<file path="src/rtl/bcd_pkg.sv">
// Shared definitions for the binary-to-BCD conversion path.
//   state_t      : converter FSM encoding (IDLE / SHIFT)
//   BCD_W        : width of one BCD digit field
//   MAX_DISP_DEF : largest value the seven-segment display can show
//   CNT_W        : width of the shift iteration counter
package bcd_pkg;

  typedef enum logic {
    ST_IDLE  = 1'b0,
    ST_SHIFT = 1'b1
  } state_t;

  localparam int BCD_W        = 4;
  localparam int MAX_DISP_DEF = 99;
  localparam int CNT_W        = 3;

endpackage

</file>
<file path="src/rtl/bcd_add3.sv">
// Double-dabble correction cell: adds 3 to a BCD field holding 5 or more so
// that the following left shift carries correctly into the next decade.
//   din  : 4-bit field before correction
//   dout : 4-bit field after correction
module bcd_add3
  import bcd_pkg::*;
(
  input  logic [BCD_W-1:0] din,
  output logic [BCD_W-1:0] dout
);

  always_comb begin
    dout = din;
    if (din >= 4'd5) begin
      dout = din + 4'd3;
    end
  end

endmodule

</file>
<file path="src/rtl/bin2bcd_seq.sv">
// Sequential binary-to-BCD converter (shift-add-3, one input bit per clock).
// Sits downstream of the 7-bit counter and feeds the seven-segment driver.
//   CLK      : system clock, rising edge
//   RST      : synchronous active-high reset
//   bin_in   : binary value to convert (sampled only when accepted in IDLE)
//   in_valid : conversion request, ignored while busy
//   busy     : high while a conversion is in progress
//   done     : one-cycle pulse when hund/tens/ones/overflow update
//   hund     : hundreds digit (0 or 1)
//   tens     : tens digit, BCD
//   ones     : ones digit, BCD
//   overflow : converted value exceeded MAX_DISP (registered with digits)
module bin2bcd_seq
  import bcd_pkg::*;
#(
  parameter int WIDTH    = 7,
  parameter int MAX_DISP = MAX_DISP_DEF
) (
  input  logic             CLK,
  input  logic             RST,
  input  logic [WIDTH-1:0] bin_in,
  input  logic             in_valid,
  output logic             busy,
  output logic             done,
  output logic             hund,
  output logic [BCD_W-1:0] tens,
  output logic [BCD_W-1:0] ones,
  output logic             overflow
);

  // Working register layout, MSB to LSB:
  //   {hund scratch, tens, ones, remaining binary bits}
  localparam int WORK_W  = 3*BCD_W + WIDTH;
  localparam int ONES_LO = WIDTH;
  localparam int TENS_LO = WIDTH + BCD_W;
  localparam int HUND_LO = WIDTH + 2*BCD_W;
  localparam logic [WIDTH-1:0] MAX_V = WIDTH'(MAX_DISP);

  state_t            state;
  logic [WORK_W-1:0] work;
  logic [WORK_W-1:0] corrected;
  logic [WORK_W-1:0] shifted;
  logic [CNT_W-1:0]  cnt;
  logic              ovf_pend;
  logic [BCD_W-1:0]  hund_adj;
  logic [BCD_W-1:0]  tens_adj;
  logic [BCD_W-1:0]  ones_adj;

  bcd_add3 u_add3_hund (.din(work[HUND_LO +: BCD_W]), .dout(hund_adj));
  bcd_add3 u_add3_tens (.din(work[TENS_LO +: BCD_W]), .dout(tens_adj));
  bcd_add3 u_add3_ones (.din(work[ONES_LO +: BCD_W]), .dout(ones_adj));

  // Correction is applied before the shift within the same cycle; the top
  // bit of the hundreds scratch field falls off, which is harmless because
  // a 7-bit input never produces more than 1 hundred.
  assign corrected = {hund_adj, tens_adj, ones_adj, work[WIDTH-1:0]};
  assign shifted   = corrected << 1;

  always_ff @(posedge CLK) begin
    if (RST) begin
      state    <= ST_IDLE;
      work     <= '0;
      cnt      <= '0;
      ovf_pend <= 1'b0;
      busy     <= 1'b0;
      done     <= 1'b0;
      hund     <= 1'b0;
      tens     <= '0;
      ones     <= '0;
      overflow <= 1'b0;
    end else begin
      done <= 1'b0;
      case (state)
        ST_IDLE: begin
          if (in_valid) begin
            work     <= {{(3*BCD_W){1'b0}}, bin_in};
            cnt      <= CNT_W'(WIDTH);
            // Overflow depends only on the latched input, so resolve it now
            // and hold it until the digits are published.
            ovf_pend <= (bin_in > MAX_V);
            busy     <= 1'b1;
            state    <= ST_SHIFT;
          end
        end
        ST_SHIFT: begin
          work <= shifted;
          cnt  <= cnt - CNT_W'(1);
          // Last iteration: publish the final shifted fields directly.
          if (cnt == CNT_W'(1)) begin
            hund     <= shifted[HUND_LO];
            tens     <= shifted[TENS_LO +: BCD_W];
            ones     <= shifted[ONES_LO +: BCD_W];
            overflow <= ovf_pend;
            done     <= 1'b1;
            busy     <= 1'b0;
            state    <= ST_IDLE;
          end
        end
        default: state <= ST_IDLE;
      endcase
    end
  end

endmodule

</file>
<file path="config.mk">
export PLATFORM = asap7
export DESIGN_NAME = bin2bcd_seq
export DESIGN_NICKNAME = d
export VERILOG_FILES = /design/src/rtl/bcd_pkg.sv /design/src/rtl/bcd_add3.sv /design/src/rtl/bin2bcd_seq.sv
export SDC_FILE = /design/constraint.sdc
export NUM_CORES = 1
export LEC_CHECK = 0
export BUFFER_PORTS_ARGS = -buffer_cell BUFx4_ASAP7_75t_R
export CORE_MARGIN = 1
export CORE_UTILIZATION = 50
export CORNER = TC
export CTS_CLUSTER_DIAMETER = 50
export CTS_CLUSTER_SIZE = 16
export DETAILED_ROUTE_END_ITERATION = 7
export PLACE_DENSITY_LB_ADDON = 0.25
export SLEW_MARGIN = 20
export SYNTH_ARGS = -nofsm -noshare
export SYNTH_HDL_FRONTEND = slang
export SYNTH_SLANG_ARGS = --single-unit
</file>
<file path="constraint.sdc">
# times in ps, capacitances in fF
create_clock -name CLK -period 280 [get_ports CLK]
set_clock_uncertainty 15 [all_clocks]
set_input_delay 0 -clock CLK [delete_from_list [all_inputs] [get_ports CLK]]
set_output_delay 0 -clock CLK [all_outputs]
set_load 0.5 [all_outputs]
</file>
==> results.json, run 1 <==
{
  "dp_slack_ps": 40.8,
  "worst-endpoint-arrival_ps": 275,
  "drt_iter0_drc": 34,
  "syn-mean-instance-area_um2": 0.133,
  "via_per_inst": 6.04,
  "place_congestion": 0.479,
  "netlist_area_um2": 22.0,
  "final-hold-violation-count": 0,
  "cts_root_buffer": "BUFx2",
  "synth_simple_gate_area_share_pct": 17.4,
  "crit_fanout": 10,
  "tns_ps": 0,
  "synth_nets": 175,
  "htreeDepth": 2,
  "firstDrtPassIters": 3,
  "grt_pass1_wl_um": 656,
  "post_cts_resized": 0,
  "cts_tree": "built",
  "fp-row-count": 24,
  "cts_buffer_depth": 2,
  "peakVddDrop_v": 0.00178,
  "mostFrequentLayoutCells": "32 x DFFHQNx1, 26 x BUFx2, 22 x INVx1",
  "setup_ws_ps": 35.1,
  "rsz0062_at_grt": "no",
  "area_growth_pct": 22.0,
  "clk_latency_ps": 50,
  "fin_util_pct": 62.8,
  "required_ps": 310,
  "outcome": "complete, no violations",
  "crit_type": "flip-flop to flip-flop",
  "dieArea_um2": 74.5,
  "drc_errors": 0,
  "die_h_um": 8.63,
  "setup_viol": 0,
  "cts_buffers": 5,
  "fmax_ghz": 4.08,
  "overflow": 0,
  "core-area_um2": 42.7,
  "worstSetupStartpointType": "flip-flop",
  "fin_crit_ps": 245,
  "fin_area_um2": 26.8,
  "die_w_um": 8.63,
  "synth_adder_area_share_pct": 0,
  "synth-seq-cells": 32,
  "numClockSinks": 32,
  "pin_count": 22,
  "max-cap-violations": 0,
  "yosysWarnings": 1,
  "grt_max_degree": 25,
  "cts_setup_buffers": 0,
  "dp.final_hpwl_um": 275,
  "diodes": 0,
  "powerDensity_nw_per_um2": 9590,
  "synthDistinctLibCells": 24,
  "grt_usage_pct": 6.74,
  "ys_seq_area_share_pct": 42.4,
  "clkTransAtPathRegs_ps": 30,
  "postPlaceCellArea_um2": 24.8,
  "netlist_instances": 165,
  "wl_per_cell_um": 1.47,
  "drive_gt1_share_pct": 36.1,
  "min_path_type": "input port to flip-flop",
  "numPortBuffers": 21,
  "synth_comb_area_leader": "compound AO/OA/AOI/OAI gates",
  "routed_wl_um": 373,
  "worst-slew-pin-transition_ps": 74.5,
  "synth-xor-area-share_pct": 1.46,
  "grt_pass1_vias": 1514,
  "drv_slew": 0,
  "layout_commonest_cell": "DFFHQNx1",
  "fin_crit_sh_pct": 87.5,
  "synth_compound_area_share_pct": 29.5,
  "start_util_pct": 51.5,
  "maxSlewHeadroom_pct": 76.7,
  "detail-route-antenna-nets": 0,
  "vias": 1529,
  "leakagePower_nw": 24.0,
  "finalNetCount": 214,
  "endpoint_kind": "flip-flop"
}
## path summary, 6_finish.rpt
check / to / cells after the start / start / slack (ps)
setup reg to reg: tens[2]$_SDFFE_PP0P_ / 4 / state$_SDFF_PP0_ / 35
setup / recovery: tens[2]$_SDFFE_PP0P_ / 4 / state$_SDFF_PP0_ / 35
hold reg to reg: ones[2]$_SDFFE_PP0P_ / 1 / ones[2]$_SDFFE_PP0P_ / 36
hold / removal: work[4]$_SDFFE_PP0P_ / 5 / bin_in[4] / 2
## stage by stage
step	hold WS [ps]	power, mW	std cells
global placement	22.3	0.183	226
floorplan	-2.25	0.177	165
detailed placement	22.6	0.183	226
global route	0.431	0.264	253
finish	2.33	0.257	253
CTS	0.416	0.258	253
## cells by family after synthesis
group                  Yosys count
AO/OA/AOI/OAI                   55
buffers and inverters           34
XOR/XNOR                         2
AND/OR/NAND/NOR                 42
flip-flops                      32
## sequential cells by signal, indices dropped and copies added, names as in the netlist
| name | count |
|---|---|
| work | 15 |
| cnt | 3 |
| ovf_pend | 1 |
| ones | 4 |
| done | 1 |
| overflow | 1 |
| busy | 1 |
| state | 1 |
| hund | 1 |
| tens | 4 |
## layer usage
| layer | GRT usage, % | up-vias | wire length (µm) |
|---|---|---|---|
| M5 | 2.57 | 0 | 7 |
| M7 | 0 | - | 0 |
| M4 | 2.45 | 9 | 26 |
| M2 | 14.1 | 818 | 144 |
| M3 | 13.6 | 57 | 194 |
| M6 | 0 | 0 | 0 |
| M1 | - | 645 | - |
## final cells by class
| type | count | area (µm²) |
|---|---|---|
| fillers | 231 | 15.9 |
| multi-input cells | 99 | 10.6 |
| flip-flops and latches | 32 | 9.33 |
| repair buffers | 44 | 3.88 |
| well taps | 48 | 1.40 |
| inverters | 22 | 0.962 |
| clock buffers | 8 | 0.627 |
## cell usage after synthesis
master,count,area [µm²]
XNOR2x2,2,0.321
BUFx3,3,0.262
NOR2x1,6,0.525
NAND2x1,13,1.14
OAI21x1,6,0.700
AO32x1,3,0.350
DFFHQNx1,32,9.33
AND5x1,1,0.117
AO21x1,14,1.22
OR4x1,2,0.204
OA211x2,8,0.933
AOI21x1,3,0.350
INVx1,22,0.962
OR3x1,9,0.787
OAI22x1,8,1.17
AND2x2,2,0.175
OA21x2,7,0.714
BUFx6f,2,0.292
OR2x2,2,0.175
NAND2x2,1,0.146
BUFx2,7,0.510
AND3x1,5,0.437
OR5x1,1,0.117
AOI211x1,6,1.05
## critical path, stage by stage (launching register included)
cell      delay [ps]
DFFHQNx1          72
BUFx3             36
OR4x1             52
NAND2x2           41
OAI22x1           21
## report_power, final
part           leakage [nW]  switching, mW  internal (mW)
Combinational          16.3         0.0181         0.0184
Clock                 0.614         0.0441         0.0316
Sequential             7.10        0.00433          0.141
Total                  24.0         0.0666          0.191
## repair_timing
| action | 4_1_cts | 5_1_grt |
|---|---|---|
| setup endpoints to repair | 0 | 0 |
| hold buffers | 19 | 0 |
| endpoints found under the hold margin | 17 | 0 |
Power figures use the tool's default switching activity.
==> inputs of run 2 (changes only) <==
- BUFFER_PORTS_ARGS: -buffer_cell BUFx4_ASAP7_75t_R -> default
- DONT_BUFFER_PORTS: default -> 1
==> results.json, run 2 (synthesized netlist as in run 1, its figures left out) <==
{
  "die_w_um": 8.63,
  "finalNetCount": 211,
  "vias": 1523,
  "regMostFlops": "work",
  "outcome": "complete, no violations",
  "tns_ps": 0,
  "place_congestion": 0.501,
  "reg2reg_from": "state$_SDFF_PP0_",
  "worst-slew-pin-transition_ps": 95.6,
  "swShare_pct": 27.0,
  "worstSetupStartpointType": "flip-flop",
  "r2r_end": "ovf_pend$_SDFFE_PP0P_",
  "drv_slew": 0,
  "fin_crit_sh_pct": 88.3,
  "grt_max_degree": 25,
  "grt_pass1_vias": 1459,
  "pin_count": 22,
  "dieArea_um2": 74.5,
  "postPlaceCellArea_um2": 22.8,
  "diodes": 0,
  "rrSetupSlack_ps": 33,
  "endpoint_kind": "flip-flop",
  "largest_registers": "work x15, ones x4, tens x4",
  "cts_buffers": 5,
  "post_cts_resized": 0,
  "drc_errors": 0,
  "cts_buffer_depth": 2,
  "worstHoldStart": "bin_in[4]",
  "p_int_uw": 192,
  "grt_pass1_wl_um": 635,
  "cts_tree": "built",
  "via_per_inst": 6.09,
  "maxSlewHeadroom_pct": 70.1,
  "p_seq_share_pct": 55.4,
  "largest_reg_flops": 15,
  "numPortBuffers": 0,
  "fin_crit_ps": 247,
  "fmax_ghz": 4.05,
  "core-area_um2": 42.7,
  "max-cap-violations": 0,
  "start_util_pct": 51.5,
  "critical_path.startpoint": "state$_SDFF_PP0_",
  "min_path_type": "input port to flip-flop",
  "firstDrtPassIters": 2,
  "clk_latency_ps": 51,
  "area_growth_pct": 18.5,
  "final-hold-violation-count": 0,
  "critPathCapture": "ovf_pend$_SDFFE_PP0P_",
  "wl_per_cell_um": 1.43,
  "clkPwrFrac_pct": 30.5,
  "detail-route-antenna-nets": 0,
  "dp.final_hpwl_um": 258,
  "grt_usage_pct": 6.54,
  "crit_fanout": 12,
  "peakVddDrop_v": 0.00210,
  "fin_area_um2": 26.1,
  "die_h_um": 8.63,
  "drive_gt1_share_pct": 35.1,
  "overflow": 0,
  "r2r.worst_path.cells": 5,
  "htreeDepth": 2,
  "drt_iter0_drc": 22,
  "fp-row-count": 24,
  "rsz0062_at_grt": "no",
  "layout_commonest_cell": "BUFx2",
  "leakagePower_nw": 22.1,
  "setup_ws_ps": 32.9,
  "crit_type": "flip-flop to flip-flop",
  "routed_wl_um": 358,
  "worst-endpoint-arrival_ps": 273,
  "numClockSinks": 32,
  "clkTransAtPathRegs_ps": 33,
  "powerDensity_nw_per_um2": 10100,
  "cts_root_buffer": "BUFx2",
  "dp_slack_ps": 43.7,
  "required_ps": 306,
  "mostFrequentLayoutCells": "41 x BUFx2, 32 x DFFHQNx1, 22 x INVx1",
  "dpl.cell_count": 206,
  "setup_viol": 0,
  "post_layout_nonfiller_instances": 250,
  "power.switching_uw": 70.9,
  "combinationalPowerShare_pct": 14.1
}
-- run 2: stage by stage --
step                util, %  total power [mW]  hold WS, ps
floorplan                 -             0.177        -2.25
global placement       53.3             0.175        -18.1
detailed placement     53.3             0.175        -17.5
CTS                    61.0             0.264         2.65
global route           61.0             0.271         1.88
finish                 61.0             0.263         4.00
-- run 2: worst min path at each step --
stage	endpoint	slack, ps	cells past startpoint
5_1_grt	work[6]$_SDFFE_PP0P_	2	6
3_5_place_dp	work[10]$_SDFFE_PP0P_	-17	1
6_report	work[4]$_SDFFE_PP0P_	4	6
2_1_floorplan	work[1]$_SDFFE_PP0P_	-2	2
3_3_place_gp	work[10]$_SDFFE_PP0P_	-18	1
4_1_cts	work[3]$_SDFFE_PP0P_	3	6
-- run 2: power groups by stage --
stage	logic (mW)	registers [mW]	clock network [mW]
6_report	0.0370	0.146	0.0803
5_1_grt	0.0388	0.146	0.0864
3_3_place_gp	0.0236	0.151	0
4_1_cts	0.0369	0.146	0.0813
3_5_place_dp	0.0239	0.152	0
2_1_floorplan	0.0265	0.150	0
-- run 2: final cells by class --
| cell class | count | area, µm² |
|---|---|---|
| inverter | 22 | 0.962 |
| multi-input combinational | 99 | 10.6 |
| tap | 48 | 1.40 |
| clock inverter | 1 | 0.0729 |
| clock buffer | 7 | 0.598 |
| fill | 208 | 16.6 |
| timing repair buffer | 41 | 3.06 |
| sequential | 32 | 9.33 |
-- run 2: metal layers --
layer	vias up	routed length (µm)	track usage (%)
M6	0	0	0
M2	795	132	12.8
M7	-	0	0
M5	0	6	2.05
M4	9	35	3.43
M3	80	184	13.5
M1	639	-	-
-- run 2: repair_timing --
| action | 4_1_cts | 5_1_grt |
|---|---|---|
| endpoints found under the hold margin | 32 | 0 |
| endpoints found under the setup margin | 0 | 0 |
| setup buffers | 0 | 0 |
| hold buffers | 36 | 0 |
-- run 2: worst max-delay path, stage by stage (launching register included) --
cell and delay (ps):
DFFHQNx1 90, BUFx3 38, AND5x1 38, BUFx2 19, OA21x2 20, BUFx2 17
==> inputs of run 3 (changes only) <==
- REMOVE_ABC_BUFFERS: default -> 1
==> results.json, run 3 (synthesized netlist as in run 1, its figures left out) <==
{
  "outcome": "complete, no violations",
  "drc_errors": 0,
  "dpl.cell_count": 205,
  "drt_iter0_drc": 55,
  "fin_util_pct": 61.3,
  "leakagePower_nw": 22.2,
  "maxSlewHeadroom_pct": 70.0,
  "start_util_pct": 51.5,
  "cp_slowest_stage_delay_ps": 73,
  "crit_top_cell": "BUFx2",
  "numPortBuffers": 0,
  "numClockSinks": 32,
  "die_w_um": 8.63,
  "combinationalPowerShare_pct": 14.8,
  "core-area_um2": 42.7,
  "max-cap-violations": 0,
  "firstDrtPassIters": 3,
  "swShare_pct": 25.3,
  "dp_slack_ps": 58.6,
  "overflow": 0,
  "clkPwrFrac_pct": 30.1,
  "cts_tree": "built",
  "rsz0062_at_grt": "no",
  "peakVddDrop_v": 0.00186,
  "final-hold-violation-count": 0,
  "setup_viol": 0,
  "crit_fanout": 12,
  "required_ps": 307,
  "grt_pass1_wl_um": 650,
  "vias": 1548,
  "htreeDepth": 2,
  "grt_max_degree": 25,
  "via_per_inst": 6.17,
  "layout_commonest_cell": "BUFx2",
  "diodes": 0,
  "worstSetupStartpointType": "flip-flop",
  "largest_reg_flops": 15,
  "fin_crit_sh_pct": 84.9,
  "fin_crit_ps": 238,
  "grt_pass1_vias": 1497,
  "fmax_ghz": 4.21,
  "cts_root_buffer": "BUFx2",
  "regMostFlops": "work",
  "place_congestion": 0.505,
  "cts_buffers": 5,
  "dp.final_hpwl_um": 256,
  "drv_slew": 0,
  "detail-route-antenna-nets": 0,
  "crit_slowest_cell": "DFFHQNx1",
  "p_int_uw": 197,
  "post_cts_resized": 0,
  "dieArea_um2": 74.5,
  "min_path_type": "input port to flip-flop",
  "fill_cells": 202,
  "finalNetCount": 213,
  "critPathBufInv": 3,
  "setup_ws_ps": 42.4,
  "power.switching_uw": 66.8,
  "mostFrequentLayoutCells": "45 x BUFx2, 32 x DFFHQNx1, 22 x INVx1",
  "routed_wl_um": 373,
  "worst-slew-pin-transition_ps": 95.9,
  "crit_family": "buffers and inverters",
  "post_layout_nonfiller_instances": 251,
  "pin_count": 22,
  "clkTransAtPathRegs_ps": 29,
  "largest_registers": "work x15, ones x4, tens x4",
  "area_growth_pct": 19.0,
  "grt_usage_pct": 6.70,
  "worst-endpoint-arrival_ps": 265,
  "worst_hold_slack_ps": 10.4,
  "worstPathCellList": "BUFx3 > OA211x2 > BUFx2 > AOI211x1 > BUFx2",
  "drive_gt1_share_pct": 35.5,
  "endpoint_kind": "flip-flop",
  "powerDensity_nw_per_um2": 10100,
  "fin_area_um2": 26.2,
  "fp-row-count": 24,
  "crit_type": "flip-flop to flip-flop",
  "clk_latency_ps": 50,
  "p_seq_share_pct": 55.1,
  "postPlaceCellArea_um2": 22.7,
  "wl_per_cell_um": 1.49,
  "cts_buffer_depth": 2,
  "die_h_um": 8.63
}
==> run 3: worst paths after layout <==
check | from | to | slack (ps) | depth (start not counted)
setup / recovery | state$_SDFF_PP0_ | work[1]$_SDFFE_PP0P_ | 42 | 5
hold / removal | bin_in[4] | work[4]$_SDFFE_PP0P_ | 10 | 6
setup reg to reg | state$_SDFF_PP0_ | work[1]$_SDFFE_PP0P_ | 42 | 5
hold reg to reg | tens[2]$_SDFFE_PP0P_ | tens[2]$_SDFFE_PP0P_ | 36 | 1
==> run 3: power groups by stage <==
stage          combinational, mW  sequential [mW]  clock [mW]
2_1_floorplan             0.0193            0.152           0
3_3_place_gp              0.0240            0.151           0
3_5_place_dp              0.0245            0.151           0
4_1_cts                   0.0384            0.145      0.0802
5_1_grt                   0.0408            0.146      0.0845
6_report                  0.0391            0.145      0.0794
==> run 3: area by class of cell <==
type,instances,area [µm²],share of cell area [%]
multi-input combinational,99,10.6,40.6
sequential,32,9.33,35.7
timing repair buffer,43,3.19,12.2
tap,48,1.40,5.35
inverter,22,0.962,3.68
clock buffer,7,0.642,2.45
==> run 3: per-stage QoR <==
| stage | power, mW | setup TNS (ps) |
|---|---|---|
| CTS | 0.264 | 0 |
| global route | 0.271 | 0 |
| floorplan | 0.171 | -23.5 |
| finish | 0.264 | 0 |
| global placement | 0.175 | 0 |
| detailed placement | 0.175 | 0 |
==> run 3: what timing repair did <==
item,in CTS,in global routing
hold endpoints to repair,32,0
setup buffers,0,0
setup endpoints to repair,0,0
hold buffers,39,0
==> run 3: layer usage <==
| layer | share of wire (%) | vias to the layer above | routed length, µm | global-route usage (%) |
|---|---|---|---|---|
| M6 | 0 | 0 | 0 | 0 |
| M1 | - | 642 | - | - |
| M3 | 49 | 69 | 183 | 13.5 |
| M2 | 40 | 823 | 150 | 13.7 |
| M5 | 3.5 | 0 | 13 | 2.57 |
| M7 | 0 | - | 0 | 0 |
| M4 | 7.0 | 14 | 26 | 2.78 |
==> run 3: worst reg2reg max path: cells and delay by family (launching register included) <==
| kind | cells | stage delay, ps |
|---|---|---|
| buf+inv | 3 | 82 |
| flops | 1 | 73 |
| compound gates | 2 | 59 |
